$ cat src/rtl/pwm_multi_gen.sv
`timescale 1ns / 1ps
`default_nettype none
// +--------------------------------------------------------------------------+
// | Module      : pwm_multi_gen                                              |
// | Description : Multi-channel PWM generator with clock prescaler, edge- or |
// |               center-aligned counting and shadowed duty registers that   |
// |               are loaded glitch-free at period boundaries.               |
// | Revision    : 1.0 - initial release                                      |
// +--------------------------------------------------------------------------+
module pwm_multi_gen #(
  parameter int CHANNELS = 4,
  parameter int R        = 6,
  parameter int PRESC_W  = 8
) (
  input  logic                                           clk,
  input  logic                                           reset,
  input  logic                                           enable,
  input  logic [PRESC_W-1:0]                             prescale,
  input  logic                                           mode,
  input  logic                                           wr_en,
  input  logic [$clog2(CHANNELS > 1 ? CHANNELS : 2)-1:0] wr_ch,
  input  logic [R:0]                                     wr_duty,
  output logic [CHANNELS-1:0]                            pwm_out,
  output logic                                           period_tick
);

  localparam int            CH_W      = $clog2(CHANNELS > 1 ? CHANNELS : 2);
  localparam logic [R-1:0]  CNT_TOP   = {R{1'b1}};
  localparam logic [R:0]    DUTY_FULL = {1'b1, {R{1'b0}}};
  localparam logic [CH_W:0] NUM_CH    = (CH_W + 1)'(CHANNELS);

  logic [PRESC_W-1:0] pcnt;
  logic [PRESC_W-1:0] presc_l;
  logic [R-1:0]       cnt;
  logic [R-1:0]       cnt_next;
  logic               dir_down;
  logic               dir_down_next;
  logic               mode_l;
  // Set while stopped (reset or enable low); the first enabled cycle is
  // spent loading the shadow registers so the new period starts clean.
  logic               start;
  // Marks the first cycle with cnt==0 of a period; delayed once more to
  // line period_tick up with the registered outputs.
  logic               new_period;
  logic               step;
  logic               boundary;
  logic               load;
  logic [R:0]         wr_sat;
  logic [R:0]         pending [CHANNELS];
  logic [R:0]         active  [CHANNELS];

  // Prescaler terminal count, period boundary detection and write saturation
  always_comb begin
    step     = (pcnt == presc_l);
    boundary = enable & ~start & step & (cnt_next == '0);
    load     = enable & (start | boundary);
    wr_sat   = (wr_duty > DUTY_FULL) ? DUTY_FULL : wr_duty;
  end

  // Next counter value: sawtooth in edge mode, up/down triangle in center mode
  always_comb begin
    cnt_next      = cnt + 1'b1;
    dir_down_next = dir_down;
    if (mode_l) begin
      if (dir_down) begin
        cnt_next = cnt - 1'b1;
      end else if (cnt == CNT_TOP) begin
        cnt_next      = cnt - 1'b1;
        dir_down_next = 1'b1;
      end
    end
  end

  // Prescaler, counter, direction, latched configuration and period marker
  always_ff @(posedge clk) begin
    if (reset) begin
      pcnt        <= '0;
      cnt         <= '0;
      dir_down    <= 1'b0;
      mode_l      <= 1'b0;
      presc_l     <= '0;
      start       <= 1'b1;
      new_period  <= 1'b0;
      period_tick <= 1'b0;
    end else if (!enable) begin
      pcnt        <= '0;
      cnt         <= '0;
      dir_down    <= 1'b0;
      start       <= 1'b1;
      new_period  <= 1'b0;
      period_tick <= 1'b0;
    end else begin
      period_tick <= new_period;
      new_period  <= load;
      if (start) begin
        start    <= 1'b0;
        pcnt     <= '0;
        cnt      <= '0;
        dir_down <= 1'b0;
      end else if (step) begin
        pcnt     <= '0;
        cnt      <= cnt_next;
        // Arriving at zero always restarts counting upwards
        dir_down <= boundary ? 1'b0 : dir_down_next;
      end else begin
        pcnt <= pcnt + 1'b1;
      end
      if (load) begin
        mode_l  <= mode;
        presc_l <= prescale;
      end
    end
  end

  // Shadow duty writes and boundary transfer into the live compare registers
  always_ff @(posedge clk) begin
    if (reset) begin
      for (int i = 0; i < CHANNELS; i++) begin
        pending[i] <= '0;
        active[i]  <= '0;
      end
    end else begin
      if (load) begin
        for (int i = 0; i < CHANNELS; i++) begin
          active[i] <= pending[i];
        end
      end
      if (wr_en && ({1'b0, wr_ch} < NUM_CH)) begin
        pending[wr_ch] <= wr_sat;
      end
    end
  end

  // Registered compare; held low while stopped or during the load cycle
  always_ff @(posedge clk) begin
    if (reset) begin
      pwm_out <= '0;
    end else begin
      for (int i = 0; i < CHANNELS; i++) begin
        pwm_out[i] <= enable & ~start & ({1'b0, cnt} < active[i]);
      end
    end
  end

endmodule
`default_nettype wire

$ cat config.mk
export PLATFORM = ihp-sg13g2
export DESIGN_NAME = pwm_multi_gen
export DESIGN_NICKNAME = d
export VERILOG_FILES = /design/src/rtl/pwm_multi_gen.sv
export SDC_FILE = /design/constraint.sdc
export NUM_CORES = 1
export LEC_CHECK = 0
export BUFFER_PORTS_ARGS = -buffer_cell sg13g2_buf_2
export CAP_MARGIN = 20
export CORE_MARGIN = 24
export CORE_UTILIZATION = 31
export DETAILED_ROUTE_END_ITERATION = 10
export PLACE_DENSITY = 0.46
export SETUP_SLACK_MARGIN = 0.5
export SLEW_MARGIN = 20
export SYNTH_ARGS = -nofsm -noshare
export SYNTH_HDL_FRONTEND = slang
export SYNTH_SLANG_ARGS = --single-unit
$ cat constraint.sdc
create_clock -name clk -period 4.05 [get_ports clk]
set_input_delay 0.405 -clock clk [delete_from_list [all_inputs] [get_ports clk]]
set_output_delay 0.405 -clock clk [all_outputs]
set_load 0.01 [all_outputs]
==> impl_metrics.env, run 1 <==
export IMPL_status="complete, but fails checks"
export IMPL_failed_checks="max-fanout violations"
export IMPL_dr_wl_metal4_um=378
export IMPL_finalHoldViolCount=0
export IMPL_slew_viol_final=0
export IMPL_die_y_um=214
export IMPL_synth_avg_cell_area_sq_um=18.7
export IMPL_cts_setup_buffers=0
export IMPL_cts_root_buf="buf_8"
export IMPL_min_from="new_period"
export IMPL_crit_arrival_ps=2510
export IMPL_die_area_sq_um=45800
export IMPL_cts_resized=0
export IMPL_path_cells="buf_1, inv_1, buf_1, o21ai_1, nand4_1, a22oi_1, a22oi_1, buf_1, buf_1, buf_1, mux2_1"
export IMPL_intPower_mw=1.82
export IMPL_worst_ep_required_time_ps=4240
export IMPL_grt_max_degree=17
export IMPL_syn2layout_area_growth_pct=15.4
export IMPL_yosysWarnings=1
export IMPL_slew_headroom=0.709
export IMPL_clk_pin_slew_worst_paths_ps=30
export IMPL_wl_um=14200
export IMPL_htree_levels=4
export IMPL_overflow=0
export IMPL_reg2reg_from="cnt[3]"
export IMPL_seq_area_frac_synth=0.498
export IMPL_crit_fanout=8
export IMPL_p_comb_frac=0.041
export IMPL_clock_sinks=87
export IMPL_io_buffers=26
export IMPL_tightest_slew_ps=730
export IMPL_num_nets_final=608
export IMPL_fmax_ghz=0.431
export IMPL_leakage_nw=1110
export IMPL_peakVddDrop_mv=7.71
export IMPL_power_density_nw_per_um2=218
export IMPL_maxCapViolations=0
export IMPL_antenna_found_initial=0
export IMPL_wl_per_cell_um=23.9
export IMPL_pin_count=27
export IMPL_via_per_inst=5.62
export IMPL_start_util=0.317
export IMPL_synth_seq_cells=87
export IMPL_insertion_delay_ps=310
export IMPL_place_ws_ps=1720
export IMPL_dp_hpwl_um=11000
export IMPL_drc_errors=0
export IMPL_fin_ws_ps=1730
export IMPL_switching_power_uw=329
export IMPL_final_cell_mix="87 x dfrbpq_1, 87 x tiehi, 75 x nor2b_1"
export IMPL_p_seq_frac=0.552
export IMPL_cp_slowest_cell="dfrbpq_1"
export IMPL_min_period_over_period=0.573
export IMPL_drtPass1Iterations=4
export IMPL_clock_path_buffers=2
export IMPL_top_layer_used="Metal4"
export IMPL_finClkSkew_ps=18.3
export IMPL_rsz0062_at_grt="false"
export IMPL_cts_tree="built"
export IMPL_power_switching_share=0.153
export IMPL_drt_iter0_drc=116
export IMPL_final_setup_viol_count=0
export IMPL_grt_pass1_vias=3514
export IMPL_whs_ps=257
export IMPL_grt_pass1_wl_um=22700
export IMPL_cp_startpoint="cnt[3]"
export IMPL_fin_area_sq_um=9870
export IMPL_worst_setup_path_start_kind="flip-flop"
export IMPL_well_tap_count=0
export IMPL_cp_end_kind="flip-flop"
export IMPL_postPlaceCellArea_sq_um=9070
export IMPL_crit_type="flip-flop to flip-flop"
export IMPL_postCtsHoldBufs=0
export IMPL_ant_nets=0
export IMPL_critPathMaxStageDelay_ps=270
export IMPL_drt_metal2_wl_um=7500
export IMPL_dr_wl_metal3_um=6290
export IMPL_synth_main_ff_cell="dfrbpq_1"
export IMPL_crit_top_cell="buf_1"
export IMPL_drive_gt1_frac=0.0978
export IMPL_die_w_um=214
export IMPL_syn_inst=458
export IMPL_min_period_ps=2320
export IMPL_drv_fanout=1
export IMPL_total_power_mw=2.15
export IMPL_yosysUniqueCellTypes=36
export IMPL_core_region_area_sq_um=27000
export IMPL_routabilityCongestion=0.477
export IMPL_grt_usage=0.0449
export IMPL_yosys_area_top_type="dfrbpq_1"
export IMPL_num_vias=3332
export IMPL_n_antenna_cell=0
export IMPL_synth_top_cell_area_share=0.498
export IMPL_cts_made_buffers=17
export IMPL_synthTopCellsByArea="dfrbpq_1 50%, mux2_1 11%, nor2b_1 8.0%"
export IMPL_syn_cell_area_sq_um=8550
export IMPL_clock_power_share=0.407
export IMPL_row_count=43
export IMPL_fin_setup_tns_ps=0
export IMPL_hold_path_class="flip-flop to flip-flop"
-- metrics by stage --
stage,instances,utilization
after floorplan,544,-
after detailed placement,567,0.336
after CTS,593,0.366
after global placement,567,0.336
final,593,0.366
after global routing,593,0.366
-- cells by family after synthesis --
| family | count (synthesis) | synth area share |
|---|---|---|
| simple gates | 185 | 0.192 |
| flops | 87 | 0.498 |
| mux | 62 | 0.133 |
| compound gates | 59 | 0.0718 |
| buf+inv | 47 | 0.0749 |
| xor+xnor | 17 | 0.0288 |
| other cells | 1 | 0.000848 |
-- state kept, by name, indices dropped and copies added (netlist names) --
name         cells
dir_down         1
new_period       1
period_tick      1
cnt              6
start            1
presc_l          8
pending         28
pcnt             8
pwm_out          4
mode_l           1
active          28
-- layout make-up --
cell class                      count  area, sq um
Fill cell                        1726        17100
Sequential cell                    87         4260
Multi-Input combinational cell    323         3650
Clock buffer                       17          749
Tie cell                           87          631
Timing Repair Buffer               56          454
Inverter                           14         78.0
Clock inverter                      9         49.0
-- path summary, 6_finish.rpt --
path / end / slack [ps] / cells after the start
hold / removal: period_tick / 260 / 2
setup / recovery: active[0][18] / 1730 / 11
setup reg to reg: active[0][18] / 1730 / 11
hold reg to reg: period_tick / 260 / 2
-- routing by layer --
metal	GRT usage	vias up
Metal1	-	1807
Metal2	0.110	1473
Metal3	0.0723	52
Metal4	0.00194	0
Metal5	0	-
-- power by group through the flow --
stage / combinational, mW / sequential [mW] / clock, mW
final: 0.0890 / 1.19 / 0.875
after global routing: 0.0997 / 1.19 / 0.938
after CTS: 0.0893 / 1.19 / 0.895
after detailed placement: 0.0889 / 1.20 / 0
after global placement: 0.0885 / 1.20 / 0
after floorplan: 0.0868 / 1.20 / 0
-- Yosys cell counts, drive strengths merged (11+ instances only) --
| cell type | count |
|---|---|
| a22oi | 12 |
| nand3 | 17 |
| mux2 | 62 |
| nand2b | 11 |
| nor2b | 75 |
| buf | 32 |
| inv | 14 |
| xnor2 | 12 |
| dfrbpq | 87 |
| a21oi | 14 |
| o21ai | 22 |
| nor2 | 28 |
| nand2 | 21 |
-- worst max-delay path, delay by kind of cell (launching register included) --
kind	cells	cell delay (ps)
multiplexers	1	170
flip-flops	1	270
buffers and inverters	6	1060
AND/OR/NAND/NOR	1	160
AO/OA/AOI/OAI	3	530
(Power assumes the default switching activity.)
==> inputs of run 2 (changes only) <==
- clock period: 4.05 -> 2.38 ns (I/O delays scaled with it)
==> run 2 against run 1 <==
  * The flow still finishes with violations (max-fanout violations)
  * Register-to-register slack got worse by 1000 ps
  * Worst setup slack got worse by 1000 ps
  * Fmax up 38%
  * Critical endpoint is now active[0][3]
  * Largest cell class unchanged
==> impl_metrics.env, run 2 (synthesis results as in run 1) <==
export IMPL_wl_per_cell_um=23.8
export IMPL_overflow=0
export IMPL_min_period_ps=1680
export IMPL_worst_setup_path_start_kind="flip-flop"
export IMPL_pin_count=27
export IMPL_dp_hpwl_um=11000
export IMPL_n_antenna_cell=0
export IMPL_ant_nets=0
export IMPL_postPlaceCellArea_sq_um=9090
export IMPL_cp_startpoint="cnt[0]"
export IMPL_grt_usage=0.0454
export IMPL_num_nets_final=611
export IMPL_clock_path_buffers=2
export IMPL_endpoint="active[0][3]"
export IMPL_fin_setup_tns_ps=0
export IMPL_critPathMaxStageDelay_ps=210
export IMPL_worst_ep_required_time_ps=2560
export IMPL_fmax_ghz=0.597
export IMPL_via_per_inst=5.57
export IMPL_hold_path_class="input port to flip-flop"
export IMPL_instances_no_fill=596
export IMPL_start_util=0.317
export IMPL_drtPass1Iterations=4
export IMPL_io_buffers=26
export IMPL_die_y_um=214
export IMPL_grt_pass1_wl_um=23300
export IMPL_finalHoldViolCount=0
export IMPL_path_cells="buf_2, or2_1, nor3_1, mux2_2, a22oi_1, a22oi_1, buf_4, buf_2, mux2_2"
export IMPL_routabilityCongestion=0.474
export IMPL_cts_setup_buffers=0
export IMPL_maxCapViolations=0
export IMPL_tightest_slew_ps=651
export IMPL_rsz0062_at_grt="false"
export IMPL_r2r_end="active[0][3]"
export IMPL_slew_viol_final=0
export IMPL_die_area_sq_um=45800
export IMPL_drc_errors=0
export IMPL_well_tap_count=0
export IMPL_cts_root_buf="buf_8"
export IMPL_crit_arrival_ps=1860
export IMPL_crit_fanout=8
export IMPL_fin_area_sq_um=9910
export IMPL_htree_levels=4
export IMPL_insertion_delay_ps=300
export IMPL_crit_buf_inv=3
export IMPL_final_cell_mix="87 x tiehi, 86 x dfrbpq_1, 75 x nor2b_1"
export IMPL_peakVddDrop_mv=2.55
export IMPL_clock_sinks=87
export IMPL_core_region_area_sq_um=27000
export IMPL_grt_max_degree=17
export IMPL_cts_tree="built"
export IMPL_failed_checks="max-fanout violations"
export IMPL_cts_made_buffers=17
export IMPL_top_regs="active x28, pending x28"
export IMPL_num_vias=3319
export IMPL_min_period_over_period=0.704
export IMPL_antenna_found_initial=0
export IMPL_wl_um=14200
export IMPL_cts_resized=0
export IMPL_final_setup_viol_count=0
export IMPL_nFillCells=1737
export IMPL_drive_gt1_frac=0.109
export IMPL_postCtsHoldBufs=0
export IMPL_worst_path_stages=9
export IMPL_die_w_um=214
export IMPL_drt_iter0_drc=114
export IMPL_cp_slowest_cell="dfrbpq_1"
export IMPL_total_power_mw=3.66
export IMPL_grt_pass1_vias=3617
export IMPL_rr_worst_depth=9
export IMPL_status="complete, but fails checks"
export IMPL_final_common_cell="tiehi"
export IMPL_finClkSkew_ps=3.03
export IMPL_row_count=43
export IMPL_rrSetupSlack_ps=700
export IMPL_crit_type="flip-flop to flip-flop"
export IMPL_reg2reg_from="cnt[0]"
export IMPL_syn2layout_area_growth_pct=15.9
export IMPL_crit_family="buffers and inverters"
export IMPL_leakage_nw=1110
export IMPL_cp_end_kind="flip-flop"
export IMPL_dp_cells=570
export IMPL_drv_fanout=1
export IMPL_slew_headroom=0.740
export IMPL_clk_pin_slew_worst_paths_ps=30
export IMPL_power_density_nw_per_um2=369
export IMPL_whs_ps=140
==> run 2: where the power goes <==
part	switching, mW	total (mW)	internal (mW)
combinational	0.0807	0.154	0.0733
clock	0.464	1.48	1.02
sequential	0.0109	2.02	2.01
total	0.556	3.66	3.10
==> run 2: tightest hold or removal path: stages <==
cell and delay [ps]:
buf_2 60, nand3_1 40, a21oi_1 50
==> run 2: worst min-delay path by stage <==
stage | start | end | slack [ps] | cells past startpoint
after floorplan | new_period | period_tick | 240 | 2
after global placement | new_period | period_tick | 250 | 2
after detailed placement | new_period | period_tick | 250 | 2
after CTS | wr_duty[3] | pending[2][3] | 120 | 3
after global routing | wr_duty[3] | pending[2][3] | 120 | 3
final | wr_duty[3] | pending[2][3] | 140 | 3
==> run 2: area by class of cell <==
cell class | count | area [sq um] | share of cell area
clock buffer | 17 | 749 | 0.0756
sequential | 87 | 4260 | 0.430
tie | 87 | 631 | 0.0637
inverter | 14 | 78.0 | 0.00787
multi-input combinational | 323 | 3650 | 0.368
clock inverter | 9 | 49.0 | 0.00494
timing repair buffer | 59 | 497 | 0.0501
==> run 2: per-stage QoR <==
stage                     setup WS, ps  utilization
after global placement             558        0.337
after floorplan                    943            -
after detailed placement           540        0.337
after global routing               510        0.367
after CTS                          518        0.366
final                              704        0.367
==> run 2: routing by layer <==
| metal | GRT usage | vias to the layer above | routed length (um) |
|---|---|---|---|
| Metal1 | - | 1820 | - |
| Metal2 | 0.113 | 1451 | 7740 |
| Metal3 | 0.0725 | 44 | 6220 |
| Metal4 | 0.00107 | 4 | 207 |
| Metal5 | 0 | - | 12 |
==> inputs of run 3 (changes only) <==
- ABC_AREA: unset -> 1
- PLACE_DENSITY: 0.46 -> 0.48
- clock period: 2.38 -> 1.4 ns (I/O delays scaled with it)
==> run 3 against run 2 <==
  * Core utilization is 6.3 points higher
  * Die area is 6.9% lower
  * Critical path depth is 4 higher
  * The flow finishes with violations (max-fanout violations, negative setup slack)
  * Sequential share of layout area is 2.6 points lower
  * Largest power group unchanged
  * Synthesized cell count is 8.7% higher
  * Critical endpoint is now presc_l[4]
  * Flip-flop and latch count stayed put
==> impl_metrics.env, run 3 <==
export IMPL_status="complete, but fails checks"
export IMPL_failed_checks="max-fanout violations, negative setup slack"
export IMPL_start_util=0.318
export IMPL_insertion_delay_ps=300
export IMPL_synthTopCellsByArea="dfrbpq_1 55%, nand3_1 9.3%, nand2_1 8.7%"
export IMPL_die_w_um=207
export IMPL_finalHoldViolCount=0
export IMPL_grt_pass1_wl_um=24100
export IMPL_grt_max_degree=17
export IMPL_min_period_ps=1510
export IMPL_clock_power_share=0.410
export IMPL_die_area_sq_um=42700
export IMPL_cp_end_kind="flip-flop"
export IMPL_wl_per_cell_um=21.4
export IMPL_yosysWarnings=1
export IMPL_crit_fanout=7
export IMPL_n_antenna_cell=0
export IMPL_p_seq_frac=0.542
export IMPL_well_tap_count=0
export IMPL_peakVddDrop_mv=13.0
export IMPL_final_common_cell="tiehi"
export IMPL_syn_cell_area_sq_um=7800
export IMPL_worst_ep_required_time_ps=1580
export IMPL_drt_iter0_drc=154
export IMPL_rsz0062_at_grt="true"
export IMPL_p_comb_frac=0.048
export IMPL_grt_usage=0.0511
export IMPL_fin_ws_ps=-106
export IMPL_fin_area_sq_um=10600
export IMPL_pin_count=27
export IMPL_crit_type="flip-flop to flip-flop"
export IMPL_switching_power_mw=1.01
export IMPL_synth_avg_cell_area_sq_um=15.7
export IMPL_yosysUniqueCellTypes=27
export IMPL_drtPass1Iterations=4
export IMPL_synth_seq_cells=87
export IMPL_htree_levels=4
export IMPL_slew_viol_final=0
export IMPL_cts_root_buf="buf_8"
export IMPL_total_power_mw=6.34
export IMPL_postPlaceCellArea_sq_um=9100
export IMPL_row_count=41
export IMPL_clock_sinks=87
export IMPL_leakage_nw=926
export IMPL_hold_path_class="input port to flip-flop"
export IMPL_routabilityCongestion=0.487
export IMPL_synth_most_common_cell="nand2_1"
export IMPL_seq_area_frac_synth=0.547
export IMPL_nFillCells=1533
export IMPL_drive_gt1_frac=0.203
export IMPL_slew_headroom=0.891
export IMPL_antenna_found_initial=0
export IMPL_yosys_area_top_type="dfrbpq_1"
export IMPL_num_nets_final=732
export IMPL_syn2layout_area_growth_pct=35.6
export IMPL_clock_path_buffers=2
export IMPL_cts_made_buffers=17
export IMPL_fmax_ghz=0.664
export IMPL_num_vias=3658
export IMPL_io_buffers=26
export IMPL_whs_ps=30.8
export IMPL_dp_hpwl_um=11600
export IMPL_instances_no_fill=723
export IMPL_core_region_area_sq_um=24500
export IMPL_final_cell_mix="87 x tiehi, 80 x nand3_1, 79 x dfrbpq_1"
export IMPL_grt_pass1_vias=3898
export IMPL_via_per_inst=5.06
export IMPL_min_period_over_period=1.08
export IMPL_wl_um=15500
export IMPL_overflow=0
export IMPL_final_setup_viol_count=38
export IMPL_power_density_nw_per_um2=600
export IMPL_ant_nets=0
export IMPL_synth_top_cell_area_share=0.547
export IMPL_power_switching_share=0.159
export IMPL_finClkSkew_ps=6.86
export IMPL_clk_pin_slew_worst_paths_ps=30
export IMPL_worst_setup_path_start_kind="flip-flop"
export IMPL_maxCapViolations=0
export IMPL_die_y_um=207
export IMPL_intPower_mw=5.34
export IMPL_top_regs="active x28, pending x28"
export IMPL_tightest_slew_ps=273
export IMPL_drv_fanout=1
export IMPL_crit_arrival_ps=1690
export IMPL_synthTopCellsByCount="93 x nand2_1, 87 x dfrbpq_1, 80 x nand3_1"
export IMPL_synth_main_ff_cell="dfrbpq_1"
export IMPL_syn_inst=498
export IMPL_drc_errors=0
export IMPL_dp_cells=660
export IMPL_cts_tree="built"
-- run 3: cell count changes after synthesis, moves of 16 or more --
cell,previous run,this run
o21ai_1,22,38
nand3_1,17,80
mux2_1,53,6
inv_1,13,51
nand2_1,19,93
nor2b_1,75,15
-- run 3: what timing repair did --
item / in CTS / in global routing
gates resized for setup: 49 / 19
hold buffers: 6 / 0
endpoints found under the hold margin: 6 / 0
pin swaps: 15 / 7
setup endpoints to repair: 57 / 60
setup buffers: 14 / 11
-- run 3: cell type report --
class | count | area, sq um | area share
Inverter | 53 | 345 | 0.0326
Clock buffer | 23 | 793 | 0.0750
Sequential cell | 87 | 4280 | 0.404
Tie cell | 87 | 631 | 0.0597
Timing Repair Buffer | 128 | 1290 | 0.122
Multi-Input combinational cell | 336 | 3190 | 0.302
Clock inverter | 9 | 49.0 | 0.00463
-- run 3: worst max-delay path: stages, from the launching register on --
cell      delay (ps)
dfrbpq_2         200
nand2_2           60
nor3_2           110
nand3_1          140
nand2_2           60
nand2_2           90
a22oi_1          160
nor2_2            70
nand2_2           40
nand2_2           70
nand2_2          110
buf_4            150
nand3_1           80
nand2_1           50
-- run 3: cell families after synthesis --
| logic type | after synthesis | synth area share |
|---|---|---|
| multiplexers | 6 | 0.0140 |
| AO/OA/AOI/OAI | 61 | 0.0739 |
| XOR/XNOR | 10 | 0.0186 |
| AND/OR/NAND/NOR | 259 | 0.276 |
| flip-flops | 87 | 0.547 |
| other | 1 | 0.000931 |
| buffers and inverters | 74 | 0.0703 |
-- run 3: path summary, 6_finish.rpt --
check	startpoint	end	slack, ps	cells past startpoint
min	prescale[6]	presc_l[6]	30	3
max	cnt[1]	presc_l[4]	-110	13
max reg2reg	cnt[1]	presc_l[4]	-110	13
min reg2reg	new_period	period_tick	260	1
-- run 3: layer usage --
layer	GRT usage	routed length, um	up-vias	part of all wire
Metal5	0	0	-	0
Metal4	0	271	0	0.018
Metal3	0.0845	6860	41	0.44
Metal2	0.124	8330	1555	0.54
Metal1	-	-	2062	-
-- run 3: power groups by stage --
| stage | Combinational, mW | Sequential [mW] | Clock (mW) |
|---|---|---|---|
| 4_1_cts | 0.286 | 3.44 | 2.67 |
| 5_1_grt | 0.340 | 3.44 | 2.77 |
| 3_5_place_dp | 0.232 | 3.47 | 0 |
| 3_3_place_gp | 0.231 | 3.47 | 0 |
| 6_report | 0.305 | 3.44 | 2.60 |
| 2_1_floorplan | 0.167 | 3.46 | 0 |
-- run 3: metrics by stage --
stage                     utilization  setup TNS (ps)  setup slack (ps)
final                           0.431           -2760              -106
after global routing            0.431           -8940              -267
after CTS                       0.424            -788             -44.4
after detailed placement        0.371           -2550              -113
after global placement          0.371           -1420             -84.9
after floorplan                     -               0              52.2
